$ cat config.mk
export PLATFORM = ihp-sg13g2
export DESIGN_NAME = bw_clk_cclk_stop_ctl
export DESIGN_NICKNAME = d
export VERILOG_FILES = /design/src/rtl/bw_clk_pkg.sv /design/src/rtl/bw_clk_stop_sync.sv /design/src/rtl/bw_clk_cclk_stop_ctl.sv
export SDC_FILE = /design/constraint.sdc
export NUM_CORES = 1
export LEC_CHECK = 0
export BUFFER_PORTS_ARGS = -buffer_cell sg13g2_buf_2
export CAP_MARGIN = 20
export CORE_AREA = 18 18 81 84
export CTS_CLUSTER_SIZE = 5
export DETAILED_ROUTE_END_ITERATION = 10
export DIE_AREA = 0 0 99 102
export GPL_TIMING_DRIVEN = 0
export PLACE_DENSITY = 0.46
export REMOVE_ABC_BUFFERS = 1
export SKIP_LAST_GASP = 1
export SLEW_MARGIN = 10
export SYNTH_ARGS = -nofsm -noshare
export SYNTH_HDL_FRONTEND = slang
export SYNTH_SLANG_ARGS = --single-unit
$ cat constraint.sdc
create_clock -name gclk -period 1.9 [get_ports gclk]
set_input_delay 0.095 -clock gclk [delete_from_list [all_inputs] [get_ports gclk]]
set_output_delay 0.095 -clock gclk [all_outputs]
set_load 0.02 [all_outputs]
$ cat src/rtl/bw_clk_pkg.sv
// Shared types for the cluster clock-stop controller.
// FSM state encoding and stop-counter saturation limit.
package bw_clk_pkg;

  typedef enum logic [1:0] {
    RUN     = 2'b00,
    DRAIN   = 2'b01,
    STOPPED = 2'b10,
    RESTART = 2'b11
  } bw_clk_state_e;

  localparam logic [7:0] BW_CLK_STOP_CNT_MAX = 8'hFF;

endpackage

$ cat src/rtl/bw_clk_stop_sync.sv
// Multi-flop synchronizer for the asynchronous stop request.
// Synchronous active-low reset clears every stage.
module bw_clk_stop_sync #(
  parameter int STAGES = 2
) (
  input  logic clk,
  input  logic rst_l,
  input  logic d,
  output logic q
);

  logic [STAGES-1:0] ff;

  always_ff @(posedge clk) begin
    if (!rst_l) ff <= '0;
    else        ff <= {ff[STAGES-2:0], d};
  end

  assign q = ff[STAGES-1];

endmodule

$ cat src/rtl/bw_clk_cclk_stop_ctl.sv
// Leaf-end clock-stop controller with four-phase stop handshake.
// Optional completed-stop counter enabled by BW_CLK_STOP_CNT_EN.
module bw_clk_cclk_stop_ctl
  import bw_clk_pkg::*;
#(
  parameter int DLY_W       = 4,
  parameter int SYNC_STAGES = 2
) (
  input  logic             gclk,
  input  logic             grst_l,
  input  logic             stop_req,
  input  logic [DLY_W-1:0] stop_dly,
  input  logic             se,
  output logic             clk_en,
  output logic             stop_ack
`ifdef BW_CLK_STOP_CNT_EN
  ,
  output logic [7:0]       stop_cnt
`endif
);

  bw_clk_state_e    state;
  logic             req_s;
  logic             en_q;
  logic [DLY_W-1:0] cnt;

  bw_clk_stop_sync #(
    .STAGES(SYNC_STAGES)
  ) u_sync (
    .clk  (gclk),
    .rst_l(grst_l),
    .d    (stop_req),
    .q    (req_s)
  );

  always_ff @(posedge gclk) begin
    if (!grst_l) begin
      state    <= RUN;
      en_q     <= 1'b1;
      stop_ack <= 1'b0;
      cnt      <= '0;
    end else begin
      unique case (state)
        RUN: begin
          if (req_s) begin
            if (stop_dly == '0) begin
              state    <= STOPPED;
              en_q     <= 1'b0;
              stop_ack <= 1'b1;
            end else begin
              state <= DRAIN;
              cnt   <= stop_dly;
            end
          end
        end
        DRAIN: begin
          if (!req_s) begin
            state <= RUN;
            cnt   <= '0;
          end else if (cnt == DLY_W'(1)) begin
            state    <= STOPPED;
            en_q     <= 1'b0;
            stop_ack <= 1'b1;
            cnt      <= '0;
          end else begin
            cnt <= cnt - DLY_W'(1);
          end
        end
        STOPPED: begin
          if (!req_s) begin
            state <= RESTART;
            en_q  <= 1'b1;
          end
        end
        RESTART: begin
          // ack holds one cycle after the clock resumes
          state    <= RUN;
          stop_ack <= 1'b0;
        end
      endcase
    end
  end

  assign clk_en = en_q | se;

`ifdef BW_CLK_STOP_CNT_EN
  logic [7:0] stop_cnt_q;

  always_ff @(posedge gclk) begin
    if (!grst_l) begin
      stop_cnt_q <= '0;
    end else if (state == STOPPED && !req_s
                 && stop_cnt_q != BW_CLK_STOP_CNT_MAX) begin
      stop_cnt_q <= stop_cnt_q + 8'd1;
    end
  end

  assign stop_cnt = stop_cnt_q;
`endif

endmodule

$ cat ihp-sg13g2_excerpts/config.mk
# Excerpt of ihp-sg13g2/config.mk
# The design's config.mk overrides what is set with ?=.
export DONT_USE_CELLS += \
sg13g2_lgcp_1 \
sg13g2_sighold \
sg13g2_slgcp_1 \
sg13g2_dfrbp_2
export CORE_MARGIN ?= 17.5
export PLACE_DENSITY ?= 0.65
export MIN_ROUTING_LAYER    ?= Metal2
export MAX_ROUTING_LAYER    ?= Metal5
$ cat ihp-sg13g2_excerpts/tech.lef
# Excerpt of ihp-sg13g2/lef/sg13g2_tech.lef
LAYER Metal1
  TYPE ROUTING ;
  DIRECTION HORIZONTAL ;
  PITCH 0.42 ;
  WIDTH 0.16 ;
END Metal1
LAYER Metal2
  TYPE ROUTING ;
  DIRECTION VERTICAL ;
  PITCH 0.48 ;
  WIDTH 0.20 ;
END Metal2
LAYER Metal3
  TYPE ROUTING ;
  DIRECTION HORIZONTAL ;
  PITCH 0.42 ;
  WIDTH 0.20 ;
END Metal3
LAYER Metal4
  TYPE ROUTING ;
  DIRECTION VERTICAL ;
  PITCH 0.48 ;
  WIDTH 0.20 ;
END Metal4
LAYER Metal5
  TYPE ROUTING ;
  DIRECTION HORIZONTAL ;
  PITCH 0.42 ;
  WIDTH 0.20 ;
END Metal5
# Excerpt of ihp-sg13g2/lef/sg13g2_stdcell.lef
SITE CoreSite
  CLASS CORE ;
  SIZE 0.48 BY 3.78 ;
END CoreSite
$ cat ihp-sg13g2_excerpts/setRC.tcl
# Excerpt of ihp-sg13g2/setRC.tcl
# kohm/um and pF/um, for estimates until the routed wires are extracted.
set_layer_rc -layer Metal2 -resistance 2.53519E-03 -capacitance 1.69121E-04
set_layer_rc -layer Metal3 -resistance 1.54329E-03 -capacitance 1.82832E-04
set_layer_rc -layer Metal4 -resistance 6.31424E-04 -capacitance 1.66454E-04
set_layer_rc -layer Metal5 -resistance 6.84051E-04 -capacitance 8.57431E-05
set_wire_rc -signal -resistance 2.07259E-03 -capacitance 1.73072E-04
set_wire_rc -clock -resistance 2.48603E-03 -capacitance 1.44812E-04
$ cat ihp-sg13g2_excerpts/cells.lib
/* Parts of the Liberty data used for synthesis and timing (excerpt, values as in the source). It
   holds, for a selection of cell families, the type with the most total area after synthesis (run
   1). It also covers part of the worst setup path after synthesis (run 1). Some of that path's arcs
   have their delay table, with only the index points near the path's slews and loads. Of an arc's
   conditions, only those that set its delay on the path are kept. Further tables are examples, with
   their first few index points only. Everything else is left out. */
/* ihp-sg13g2/lib/sg13g2_stdcell_typ_1p20V_25C.lib */
library (sg13g2_stdcell_typ_1p20V_25C) {
  delay_model : table_lookup;
  capacitive_load_unit (1,pf);
  leakage_power_unit : "1pW";
  time_unit : "1ns";
  voltage_unit : "1V";
  nom_temperature : 25;
  nom_voltage : 1.2;
  operating_conditions (sg13g2_stdcell_typ_1p20V_25C) {
    process : 1;
    temperature : 25;
    voltage : 1.2;
  }
  power_lut_template (POWER_7x7ds1) {
    variable_1 : input_transition_time;
    variable_2 : total_output_net_capacitance;
  }
  lu_table_template (TIMING_DELAY_7x7ds1) {
    variable_1 : input_net_transition;
    variable_2 : total_output_net_capacitance;
  }
  power_lut_template (passive_POWER_7x1ds1) {
    variable_1 : input_transition_time;
  }
  cell (sg13g2_a21oi_1) {
    area : 9.072;
    cell_leakage_power : 114.477;
    pin (Y) {
      direction : "output";
      function : "!((A1*A2)+B1)";
      max_capacitance : 0.3;
      internal_power () {
        related_pin : "B1";
        rise_power (POWER_7x7ds1) {
          index_1 ("0.0186, 0.0966");
          index_2 ("0.001, 0.0234");
          values ( \
            "0.00220478, 0.00264468", \
            "0.00214634, 0.00240001" \
          );
        }
      }
    }
    pin (A1) {
      direction : "input";
      capacitance : 0.00301392;
    }
    pin (A2) {
      direction : "input";
      capacitance : 0.00304949;
    }
    pin (B1) {
      direction : "input";
      capacitance : 0.00287829;
    }
  }
  cell (sg13g2_a221oi_1) {
    area : 14.5152;
    pin (Y) {
      direction : "output";
      function : "!((A1*A2)+(B1*B2)+C1)";
      max_capacitance : 0.3;
      timing () {
        related_pin : "B1";
        timing_sense : negative_unate;
        timing_type : combinational;
        when : "(A1 * !A2 * B2 * !C1)";
        cell_rise (TIMING_DELAY_7x7ds1) {
          index_1 ("0.0186, 0.0966");
          index_2 ("0.001, 0.0234");
          values ( \
            "0.0954356, 0.296232", \
            "0.122105, 0.32595" \
          );
        }
      }
    }
    pin (A1) {
      direction : "input";
      capacitance : 0.00296655;
    }
    pin (A2) {
      direction : "input";
      capacitance : 0.00300247;
    }
    pin (B1) {
      direction : "input";
      capacitance : 0.00292453;
    }
    pin (B2) {
      direction : "input";
      capacitance : 0.00302059;
    }
    pin (C1) {
      direction : "input";
      capacitance : 0.0028559;
    }
  }
  cell (sg13g2_dfrbpq_1) {
    area : 48.9888;
    cell_leakage_power : 510.516;
    pin (Q) {
      direction : "output";
      function : "IQ";
      max_capacitance : 0.3;
      timing () {
        related_pin : "CLK";
        timing_sense : non_unate;
        timing_type : rising_edge;
        cell_fall (TIMING_DELAY_7x7ds1) {
          index_1 ("0.0186, 0.0966, 0.174");
          index_2 ("0.001, 0.0234");
          values ( \
            "0.154285, 0.209118", \
            "0.191894, 0.246853", \
            "0.217177, 0.272107" \
          );
        }
      }
    }
    pin (CLK) {
      direction : "input";
      capacitance : 0.00276968;
      internal_power () {
        rise_power (passive_POWER_7x1ds1) {
          index_1 ("0.0186, 0.0966, 0.174");
          values ( \
            "0.0110468, 0.0106605, 0.0106869" \
          );
        }
      }
    }
    pin (D) {
      direction : "input";
      capacitance : 0.00141962;
    }
    pin (RESET_B) {
      direction : "input";
      capacitance : 0.00508666;
    }
    ff (IQ,IQN) {
      clear : "RESET_B'";
      clocked_on : "CLK";
      next_state : "D";
    }
  }
  cell (sg13g2_nand2b_2) {
    area : 14.5152;
    cell_leakage_power : 207.93;
    pin (Y) {
      direction : "output";
      function : "!(!A_N*B)";
      max_capacitance : 0.6;
      timing () {
        related_pin : "A_N";
        timing_sense : positive_unate;
        timing_type : combinational;
        cell_fall (TIMING_DELAY_7x7ds1) {
          index_1 ("0.0186, 0.0966, 0.174");
          index_2 ("0.001, 0.0468");
          values ( \
            "0.0842136, 0.188233", \
            "0.122387, 0.226631", \
            "0.148539, 0.254066" \
          );
        }
      }
    }
    pin (A_N) {
      direction : "input";
      capacitance : 0.00219968;
    }
    pin (B) {
      direction : "input";
      capacitance : 0.00561566;
    }
  }
  cell (sg13g2_nor4_2) {
    area : 21.7728;
    cell_leakage_power : 199.535;
    pin (Y) {
      direction : "output";
      function : "!(A+B+C+D)";
      max_capacitance : 0.6;
      timing () {
        related_pin : "C";
        timing_sense : negative_unate;
        timing_type : combinational;
        cell_rise (TIMING_DELAY_7x7ds1) {
          index_1 ("0.0186, 0.0966, 0.174");
          index_2 ("0.001, 0.0468");
          values ( \
            "0.0914896, 0.366506", \
            "0.115165, 0.392629", \
            "0.13108, 0.416917" \
          );
        }
      }
    }
    pin (A) {
      direction : "input";
      capacitance : 0.00575888;
    }
    pin (B) {
      direction : "input";
      capacitance : 0.00571716;
    }
    pin (C) {
      direction : "input";
      capacitance : 0.00567206;
    }
    pin (D) {
      direction : "input";
      capacitance : 0.00553397;
    }
  }
  cell (sg13g2_o21ai_1) {
    area : 9.072;
    cell_leakage_power : 126.64;
    pin (Y) {
      direction : "output";
      function : "!((A1+A2)*B1)";
      max_capacitance : 0.3;
      timing () {
        related_pin : "A2";
        timing_sense : negative_unate;
        timing_type : combinational;
        cell_fall (TIMING_DELAY_7x7ds1) {
          index_1 ("0.0966, 0.174");
          index_2 ("0.001, 0.0234, 0.039");
          values ( \
            "0.0625656, 0.168741, 0.233757", \
            "0.0752713, 0.197652, 0.26575" \
          );
        }
      }
    }
    pin (A1) {
      direction : "input";
      capacitance : 0.00337155;
    }
    pin (A2) {
      direction : "input";
      capacitance : 0.0033406;
    }
    pin (B1) {
      direction : "input";
      capacitance : 0.00320963;
    }
  }
}
# --- After elaboration in Yosys (flattened, before gate mapping) ---
# Cells that the tools add are included.
# W data, S select, Z words.
totals:
  in_bits: 8
  word_cells: 49
  reg_bits: 10
op_classes:
  n_eq_ne: 11
  reduce_logical: 9
  bitwise_logic: 1
  n_addsub: 1
  mux: 22
op_table:
  columns: ["op", "n"]
  rows:
  - ["$mux W4", 4]
  - ["$mux W2", 5]
  - ["$mux W1", 9]
  - ["$ne A2 B2 Y1 const B", 4]
  - ["$pmux W2 S4", 1]
  - ["$pmux W4 S2", 1]
  - ["$pmux W1 S3", 2]
  - ["$reduce_and A3 Y1", 2]
  - ["$reduce_and A6 Y1", 1]
  - ["$reduce_bool A3 Y1", 2]
  - ["$reduce_and A5 Y1", 1]
  - ["$eq A2 B2 Y1 const B", 2]
  - ["$eq A4 B1 Y1 const B", 1]
  - ["$logic_not A4 Y1", 1]
  - ["$ne A2 B1 Y1 const B", 2]
  - ["$sub A4 B1 Y4 const B", 1]
  - ["$ne A3 B3 Y1 const B", 1]
  - ["$eq A2 B1 Y1 const B", 1]
  - ["$logic_not A2 Y1", 1]
  - ["$reduce_bool A2 Y1", 1]
  - ["$or A1 B1 Y1", 1]

# --- Longest topological paths before layout ---
# Gate-level depths: netlist (run 1).
depth:
  depth_word: 4
  ltp_mapped: 4
  mapped_depth_nobuf: 4

# --- Cells and area by module ---
# Synthesis (run 1) repeated with hierarchy kept, for this count alone.
hier_totals:
  hier_cells: 58
  area_unflattened_um2: 968.9
by_module_without_submodules:
  columns: ["module", "cells_per_inst", "area_per_inst_um2", "instances"]
  rows:
  - ["bw_clk_cclk_stop_ctl", 53, 845.5, 1]
  - ["bw_clk_stop_sync", 5, 123.4, 1]

# --- Worst setup path after synthesis (run 1) ---
# Ideal clock, no wire load.
synth_path:
  kind: "register to register"
  start: "register state[1]"
  end: "register cnt[3]"
  required_time_ns: 1.762
  setup_time_ns: 0.138
  synth_period_minus_slack_ns: 0.815
  arrival_time_ns: 0.677
  path_stages_with_launch: 5
  path_slack_ns: 1.085
  path_cell_list: "dfrbpq_1 > nand2b_2 > nor4_2 > o21ai_1 > a221oi_1"
synth_via:
  elab_chain_cells: 3
synth_rtl:
  columns: ["element", "line_no", "rtl"]
  rows:
  - ["from (decl)", "bw_clk_cclk_stop_ctl.sv:22", "bw_clk_state_e state;"]
  - ["from (signal assigned)", "bw_clk_cclk_stop_ctl.sv:38", "state <= RUN;"]
  - ["from (signal assigned)", "bw_clk_cclk_stop_ctl.sv:47", "state <= STOPPED;"]
  - ["from (signal assigned)", "bw_clk_cclk_stop_ctl.sv:51", "state <= DRAIN;"]
  - ["$eq A2 B1 Y1 or $logic_not A2 Y1 (tied branches)", "bw_clk_cclk_stop_ctl.sv:43", "unique case (state)"]
  - ["$reduce_bool A2 Y1 (no source line) (tied with other cells)", null, null]
  - ["$reduce_and A3 Y1 (no source line)", null, null]
  - ["to (signal assigned)", "bw_clk_cclk_stop_ctl.sv:52", "cnt <= stop_dly;"]
  - ["to (signal assigned)", "bw_clk_cclk_stop_ctl.sv:66", "cnt <= cnt - DLY_W'(1);"]
  - ["to (decl)", "bw_clk_cclk_stop_ctl.sv:25", "logic [DLY_W-1:0] cnt;"]
# Several ways; a longest one is shown, not always the timed one.
# A chain may end at the register's enable or synchronous reset.

# --- Worst setup path in the final report (run 1) ---
# Same ends and word-level chain as after synthesis.

# --- The excerpt's cells in the synthesized netlist (run 1) ---
synth_cell_usage:
  columns: ["cell", "n", "total_area_um2"]
  rows:
  - ["dfrbpq_1", 10, 489.9]
  - ["a21oi_1", 8, 72.6]
  - ["o21ai_1", 8, 72.6]
  - ["nand2b_2", 3, 43.5]
  - ["nor4_2", 2, 43.5]
  - ["a221oi_1", 2, 29.0]
  - ["other types (14)", 36, 306.6]
  - ["total", 69, 1057.7]

# --- Worst setup path after synthesis (run 1), arc by arc ---
# Ideal clock, no wire load.
synth_launch:
  kind: "register to register"
  launch_clk_at_ns: 0.0000
synth_arcs:
  columns: ["cell", "arc", "edge_in_out", "input_transition_ns", "fanout", "output_load_pF", "arc_delay_ns", "t_out_ns"]
  rows:
  - ["dfrbpq_1", "CLK->Q", "rise->fall", 0.0000, 6, 0.0158, 0.1814, 0.1814]
  - ["nand2b_2", "A_N->Y", "fall->fall", 0.0568, 8, 0.0252, 0.1579, 0.3393]
  - ["nor4_2", "C->Y", "fall->rise", 0.0948, 2, 0.0070, 0.1509, 0.4902]
  - ["o21ai_1", "A2->Y", "rise->fall", 0.1258, 1, 0.0029, 0.0770, 0.5673]
  - ["a221oi_1", "B1->Y", "fall->rise", 0.0499, 1, 0.0014, 0.1098, 0.6771]
synth_path_end:
  arrival_time_ns: 0.6771
  required_time_ns: 1.7620
  path_slack_ns: 1.0849

==> out/qor.csv, run 1 <==
metric,value,unit
drive_gt1_share,18.9,%
fin_hold_ws,0.0806,ns
antenna_found_initial,0,
criticalPathCategory,flip-flop to flip-flop,
wl,1.77,mm
routed-via-count,502,
clk_path_buf_depth,2,
tritoncts,built,
antennaDiodeCount,0,
rr_endpoint,cnt[3],
grtUsagemetal4,0,%
via_per_inst,5.58,
rsz0062_at_grt,false,
syn_to_final_growth,16.5,%
drt-initial-drc-count,74,
grt_pass1_vias,505,
ir_drop,1.31,mV
reg2reg_depth,4,
worst-path-buf-inv,0,
r2r_start,state[1],
die_x,99,um
htree_levels,1,
drtPass1Iterations,4,
synthSimpleGateAreaFrac,28.0,%
worst-path-max-fanout,8,
r2r_slack,0.97,ns
synth_comb_area_leader,simple AND/OR/NAND/NOR gates,
gp_congestion,0.451,
synth_area_leaders,"dfrbpq_1 (46%), a21oi_1 (6.9%), o21ai_1 (6.9%)",
synth_cells,69,
max_freq,1070,MHz
crit_family,simple AND/OR/NAND/NOR gates,
synth.cell_area,1060,sq um
drv_slew,0,
critical_path_required,1.93,ns
overflow,0,
grt_max_degree,9,
netlist-cell-type-count,20,
min_to,u_sync.ff[0],
insertion_delay,0.16,ns
start_util,26.4,%
status,completed,
hp-class,input pin to flip-flop,
preCtsSetupSlack,0.985,ns
p_per_area,326,nW/um^2
post-cts-setup-buffer-count,0,
fin_crit_sh,49.1,%
synth.yosys.seq_area_share,46.3,%
holdBufCountCts,0,
min_from,stop_req,
syn_avg_cell_area,15.3,sq um
setup_viol,0,
setup_tns,0,ns
synth_top_area_share,46.3,%
wl_per_cell,19.6,um
core_area,4010,sq um
yosysTopAreaCell,dfrbpq_1,
hold_violations,0,
rows,17,
grt_busiest_layer,Metal2,
cpMaxStageDelayCell,dfrbpq_1,
io-pin-count,10,
synth_xor_area_share,0,%
setup_ws,0.966,ns
grtUsagemetal3,3.72,%
grtUsageTotal,2.84,%
crit_chain,"nand2b_2, nor4_2, o21ai_1, a221oi_1",
endpoint_kind,flip-flop,
synth_compound_area_share,19.7,%
worst_pin_slew,0.203,ns
p_leak,175,nW
die-area,10100,sq um
multi_input_area,523,sq um
arrival,0.96,ns
cts_buffers,3,
ant_nets,0,
port_buffers,9,
die_h,102,um
slew_headroom,91.9,%
drv_fanout,0,
clock-sinks,10,
synth.mux.area_fraction,1.72,%
startpoint_type,flip-flop,
root_buffer,buf_2,
grt_pass1_wl,3.07,mm
nets,100,
use_metal2,8.09,%
nFillCells,281,
skew,0.00226,ns
max_stage_delay,0.23,ns
path_clk_slew,0.06,ns
ys_ff_latch,10,
yosys_warnings,1,
drc,0,
place_hpwl,1.41,mm
cts.repair.resized,0,
seqCellArea,490,sq um
hold_path_depth,2,
drv_cap,0,
nWellTaps,0,
fin_crit,0.934,ns
## cells in the mapped netlist
master / count
dfrbpq_1: 10
a21oi_1: 8
o21ai_1: 8
inv_1: 7
and2_1: 4
nand2_1: 4
nand3_1: 4
nor2_1: 4
nand2b_2: 3
a221oi_1: 2
a22oi_1: 2
nand2b_1: 2
nor2b_1: 2
nor4_2: 2
or2_1: 2
a21o_1: 1
mux2_1: 1
nor3_1: 1
or4_1: 1
tiehi: 1
## worst register-to-register path, stage delays in order (launching register included)
cell	delay, ns
dfrbpq_1	0.23
nand2b_2	0.19
nor4_2	0.18
o21ai_1	0.09
a221oi_1	0.12
## layout make-up
cell class | count | area share [%]
multi-input cells | 51 | 42.4
inverters | 7 | 3.09
repair buffers | 9 | 6.63
clock buffers | 3 | 2.21
tie cells | 10 | 5.89
flip-flops and latches | 10 | 39.8
## registers in the layout, indices dropped and copies added (netlist names)
signal     count
en_q           1
stop_ack       1
u_sync.ff      2
cnt            4
state          2
## metrics by stage
stage / total power [mW] / util [%] / cell area (sq um) / std cells
after floorplan: 0.318 / - / 1120 / 78
after global placement: 0.330 / 30.0 / 1200 / 87
after detailed placement: 0.330 / 30.0 / 1200 / 87
after CTS: 0.406 / 30.7 / 1230 / 90
after global routing: 0.420 / 30.7 / 1230 / 90
final: 0.401 / 30.7 / 1230 / 90
## how the worst max path moves through the flow
stage | slack (ns) | to | depth (start not counted) | startpoint
2_1_floorplan | 1.08 | cnt[3] | 4 | state[1]
3_3_place_gp | 0.99 | cnt[2] | 4 | u_sync.ff[1]
3_5_place_dp | 0.99 | cnt[3] | 4 | state[1]
4_1_cts | 0.96 | cnt[3] | 4 | state[1]
5_1_grt | 0.89 | cnt[3] | 4 | state[1]
6_report | 0.97 | cnt[3] | 4 | state[1]
## placed cells by master, fill, tap and decap left out
master / n
or4_1: 1
buf_2: 12
nor2_1: 4
a22oi_1: 2
inv_1: 7
nand2b_1: 2
nand3_1: 4
nor2b_1: 2
mux2_1: 1
or2_1: 2
dfrbpq_1: 10
a21oi_1: 8
and2_1: 4
nand2b_2: 3
o21ai_1: 8
a21o_1: 1
nand2_1: 4
nor3_1: 1
nor4_2: 2
tiehi: 10
a221oi_1: 2
## power by group
part | switching [mW] | internal (mW) | total (mW)
Combinational | 0.0183 | 0.0141 | 0.0324
Clock | 0.0442 | 0.0315 | 0.0758
Sequential | 0.00427 | 0.289 | 0.293
## cell families (layout without fill, tap and decap cells)
logic type | Yosys count | in the layout
other cells | 1 | 10
flops | 10 | 10
compound gates | 21 | 21
buf+inv | 7 | 19
mux | 1 | 1
simple gates | 29 | 29
## metal layers
layer   routed length [um]  vias to the layer above
Metal3                 669                        6
Metal4                  31                        0
Metal2                1060                      215
Metal5                   0                        -
Metal1                   -                      281
(Power assumes the default switching activity.)
==> run 2: changes to the inputs <==
PLACE_DENSITY = 0.48   (was 0.46)
clock period = 0.85 ns   (was 1.9 ns; I/O delays follow)
==> run 2 against run 1 <==
Compared with the run above:
- the run now ends with setup timing unresolved
- die area unchanged
- clock skew increased by 0.0026 ns
- global-route usage about the same
==> out/qor.csv, run 2 (synthesis results as in run 1) <==
metric,value,unit,change
via_per_inst,5.58,,about the same
wl,1.82,mm,+3.3%
core_area,4010,sq um,unchanged
seqCellArea,497,sq um,+1.5%
regMostFlops,cnt,,
grt_max_degree,8,,-1
nWellTaps,0,,unchanged
status,finished with violations,,
io-pin-count,10,,unchanged
grtUsageTotal,2.82,%,-0.021 points
insertion_delay,0.16,ns,about the same
die-area,10100,sq um,unchanged
reg_top3,"cnt: 4 flops, state: 2 flops, u_sync.ff: 2 flops",,
endpoint_kind,flip-flop,,
drv_cap,0,,unchanged
startpoint_type,flip-flop,,
multi_input_area,526,sq um,+0.69%
overflow,0,,unchanged
antennaDiodeCount,0,,unchanged
grt_pass1_vias,550,,+8.9%
root_buffer,buf_2,,
start_util,26.4,%,unchanged
criticalPathCategory,flip-flop to flip-flop,,
gp_congestion,0.451,,unchanged
max_freq,1150,MHz,+7.0%
dr_wl_metal4,103,um,+230%
nFillCells,277,,-1.4%
layout_commonest_cell,buf_2,,
die_h,102,um,unchanged
syn_to_final_growth,22.5,%,
worst_pin_slew,0.175,ns,-0.0274 ns
clk_path_buf_depth,2,,unchanged
drt-initial-drc-count,49,,-34%
rsz0062_at_grt,true,,
place_area,1200,sq um,unchanged
setup_ws,-0.0229,ns,-0.989 ns
ant_nets,0,,unchanged
wl_per_cell,18.8,um,-4.1%
holdBufCountCts,0,,unchanged
slew_headroom,93.0,%,+1.1 points
drv_fanout,0,,unchanged
grt_pass1_wl,3.00,mm,-2.1%
skew,0.00487,ns,+0.00262 ns
fin_crit,0.873,ns,-0.0608 ns
p_leak,172,nW,-1.8%
arrival,0.90,ns,-0.06 ns
setup_viol,2,,+2
clock-sinks,10,,unchanged
port_buffers,9,,unchanged
worst-path-max-fanout,5,,-3
place_hpwl,1.35,mm,-3.7%
antenna_found_initial,0,,unchanged
p_total,900,uW,+120%
drv_slew,0,,unchanged
tritoncts,built,,
stdcell_area,1300,sq um,+5.2%
wl_metal3,607,um,-9.3%
most-common-layout-cells,"buf_2 (13), tiehi (10), o21ai_1 (8), a21oi_1 (8), inv_1 (7)",,
cts_buffers,3,,unchanged
violations,setup timing,,
ir_drop,3.08,mV,+130%
routed-via-count,541,,+7.8%
drtPass1Iterations,4,,unchanged
htree_levels,1,,unchanged
metal2_length,1.11,mm,+4.6%
final_util,32.3,%,+1.6 points
die_x,99,um,unchanged
hold_violations,0,,unchanged
hp-class,input pin to flip-flop,,
fin_crit_sh,103,%,+54 points
nets,107,,+7.0%
fin_hold_ws,0.0310,ns,-0.0496 ns
rows,17,,unchanged
critical_path_required,0.87,ns,-1.06 ns
drive_gt1_share,23.7,%,+4.8 points
largest_register_ffs,4,,unchanged
drc,0,,unchanged
p_per_area,695,nW/um^2,+110%
path_clk_slew,0.06,ns,about the same
## run 2: changes by cell type in the layout (fill, tap and decap cells not counted), sizes merged
cell and change:
buf +7
## run 2: power breakdown
group          switching, mW  internal, mW
sequential           0.00857         0.648
clock                 0.0946        0.0702
combinational         0.0437        0.0352
total                  0.147         0.753
## run 2: path summary, 6_finish.rpt
kind	slack, ns	startpoint	depth (start not counted)	to
worst max-delay path	-0.02	state[1]	5	cnt[3]
worst min-delay path	0.03	stop_req	2	u_sync.ff[0]
worst max register to register	-0.02	state[1]	5	cnt[3]
worst min register to register	0.27	u_sync.ff[0]	1	u_sync.ff[1]
## run 2: metrics by stage
| step | setup slack, ns | std cells | setup TNS, ns |
|---|---|---|---|
| CTS | 0.00243 | 96 | 0 |
| finish | -0.0229 | 97 | -0.0263 |
| global placement | -0.0589 | 87 | -0.166 |
| detailed placement | -0.0849 | 87 | -0.159 |
| floorplan | 0.0349 | 78 | 0 |
| global route | -0.0819 | 97 | -0.173 |
## run 2: layout make-up
| class | instances | share of cell area [%] |
|---|---|---|
| multi-input cells | 51 | 40.6 |
| flip-flops and latches | 10 | 38.4 |
| repair buffers | 16 | 10.4 |
| tie cells | 10 | 5.60 |
| inverters | 7 | 2.94 |
| clock buffers | 3 | 2.10 |
## run 2: critical path, stage by stage, from the launching register on
cell	delay [ns]
dfrbpq_2	0.20
nand2b_2	0.14
buf_1	0.10
o21ai_1	0.08
o21ai_1	0.09
a221oi_1	0.13
## run 2: what timing repair did
| action | CTS | global route |
|---|---|---|
| setup buffers | 6 | 1 |
| resized for setup | 5 | 1 |
| pin swaps | 2 | 0 |
| endpoints found under the setup margin | 7 | 3 |
## run 2: per-layer routing
layer,vias up,part of all wire (%),global-route usage (%)
Metal4,0,5.6,0
Metal3,17,33,3.57
Metal5,-,0,0
Metal2,227,61,8.18
Metal1,297,-,-
==> run 3: changes to the inputs <==
CTS_BUF_LIST = sg13g2_buf_16   (was not set)
MAX_ROUTING_LAYER = Metal4   (was not set)
==> run 3 against run 2 <==
Compared with the run above:
- the flow now finishes without violations
- final cell count fell by 2.1%
- global-route usage up 1.4 points
- clock-buffer cell count did not move
- clock skew down 0.0041 ns
- non-clock buffer count decreased by 2
- register-to-register slack improved by 0.02 ns
- utilization up 2.6 points
- via count decreased by 1.7%
- critical path type unchanged
- first-iteration DRC count rose by 18%
- power is 56% higher
- sequential power increased by 1%
- wire length up 5.9%
==> out/qor.csv, run 3 (synthesis results as in run 1) <==
metric,value,unit,change
status,completed,,
slew_headroom,92.8,%,-0.17 points
seqCellArea,497,sq um,unchanged
ant_nets,0,,unchanged
insertion_delay,0.12,ns,-0.04 ns
cts_buffers,3,,unchanged
wl_per_cell,20.3,um,+8.1%
drtPass1Iterations,4,,unchanged
path_clk_slew,0.02,ns,-0.04 ns
setup_viol,0,,-2
gp_congestion,0.554,,+23%
final_util,34.9,%,+2.6 points
r2r_start,cnt[0],,
die-area,10100,sq um,unchanged
rr_endpoint,cnt[3],,
clock-sinks,10,,unchanged
drc,0,,unchanged
drv_slew,0,,unchanged
min_to,u_sync.ff[0],,
place_area,1200,sq um,unchanged
drive_gt1_share,27.4,%,+3.7 points
hold_path_depth,2,,unchanged
drv_fanout,0,,unchanged
io-pin-count,10,,unchanged
grt_busiest_layer,Metal2,,
p_leak,170,nW,-1.3%
wl,1.93,mm,+5.9%
antennaDiodeCount,0,,unchanged
most-common-layout-cells,"buf_2 (11), tiehi (10), o21ai_1 (8), a21oi_1 (7)",,
hp-class,input pin to flip-flop,,
grt_max_degree,8,,unchanged
reg2reg_depth,4,,-1
arrival,0.83,ns,-0.07 ns
tritoncts,built,,
antenna_found_initial,0,,unchanged
syn_to_final_growth,32.2,%,
routed-via-count,532,,-1.7%
stdcell_area,1400,sq um,+8.0%
htree_levels,1,,unchanged
regMostFlops,cnt,,
fin_crit,0.849,ns,-0.0242 ns
ir_drop,5.23,mV,+70%
criticalPathCategory,flip-flop to flip-flop,,
startpoint_type,flip-flop,,
drv_cap,0,,unchanged
grtUsagemetal3,3.64,%,+0.074 points
core_area,4010,sq um,unchanged
grt_pass1_wl,3.07,mm,+2.4%
endpoint_kind,flip-flop,,
grtUsageTotal,4.18,%,+1.4 points
nets,105,,-1.9%
layout_commonest_cell,buf_2,,
nFillCells,264,,-4.7%
skew,0.000786,ns,-0.00409 ns
via_per_inst,5.60,,+0.41%
holdBufCountCts,0,,unchanged
port_buffers,9,,unchanged
rows,17,,unchanged
p_per_area,1000,nW/um^2,+44%
rsz0062_at_grt,true,,
largest_register_ffs,4,,unchanged
clk_path_buf_depth,2,,unchanged
multi_input_area,532,sq um,+1.0%
worst_pin_slew,0.179,ns,+0.00425 ns
fin_hold_ws,0.0766,ns,+0.0456 ns
hold_violations,0,,unchanged
grt_pass1_vias,535,,-2.7%
drt-initial-drc-count,58,,+18%
use_metal2,9.03,%,+0.85 points
worst-path-max-fanout,5,,unchanged
setup_tns,0,ns,+0.0263 ns
min_from,stop_req,,
die_h,102,um,unchanged
root_buffer,buf_16,,
r2r_slack,0.001,ns,+0.02 ns
reg_top3,"cnt: 4 flops, state: 2 flops, u_sync.ff: 2 flops",,
place_hpwl,1.35,mm,unchanged
critical_path_required,0.83,ns,-0.04 ns
fin_crit_sh,99.9,%,-2.8 points
max_freq,1180,MHz,+2.9%
nWellTaps,0,,unchanged
start_util,26.4,%,unchanged
overflow,0,,unchanged
die_x,99,um,unchanged
grtUsagemetal4,0,%,unchanged
[run 3: worst max-delay path by stage]
stage | from | endpoint | slack, ns
CTS | u_sync.ff[1] | cnt[2] | -0.05
global route | state[1] | cnt[3] | -0.03
detailed placement | state[1] | cnt[3] | -0.08
finish | cnt[0] | cnt[3] | 0.001
floorplan | state[1] | cnt[3] | 0.03
global placement | state[1] | cnt[3] | -0.06
[run 3: final cells by class]
| cell class | instances | area share [%] |
|---|---|---|
| inverters | 7 | 2.85 |
| tie cells | 10 | 5.19 |
| flip-flops and latches | 10 | 35.5 |
| multi-input cells | 51 | 38.0 |
| repair buffers | 14 | 8.69 |
| clock buffers | 3 | 9.73 |
[run 3: repair_timing]
item | CTS | global route
setup buffers | 3 | 2
resized for setup | 2 | 7
gates cloned | 0 | 0
endpoints found under the setup margin | 4 | 8
pin swaps | 0 | 1
[run 3: worst max-delay path: stages, from the launching register on]
cell	delay [ns]
dfrbpq_2	0.20
or2_1	0.12
nor4_2	0.17
o21ai_1	0.10
a221oi_1	0.13
[run 3: power by group]
group,total [mW],switching (mW),internal (mW)
combinational,0.0785,0.0435,0.0349
clock,0.661,0.148,0.513
sequential,0.663,0.00939,0.654
[run 3: metrics by stage]
step	instances	total power [mW]	worst slack, ns
floorplan	78	0.710	0.0349
global placement	87	0.737	-0.0589
detailed placement	87	0.737	-0.0849
CTS	93	1.41	-0.0458
global route	95	1.45	-0.0325
finish	95	1.40	0.00126
[run 3: routing by layer]
layer   vias to the layer above  routed length, um
Metal5                        -                  0
Metal4                        0                 76
Metal3                       12                624
Metal2                      228               1230
Metal1                      292                  -
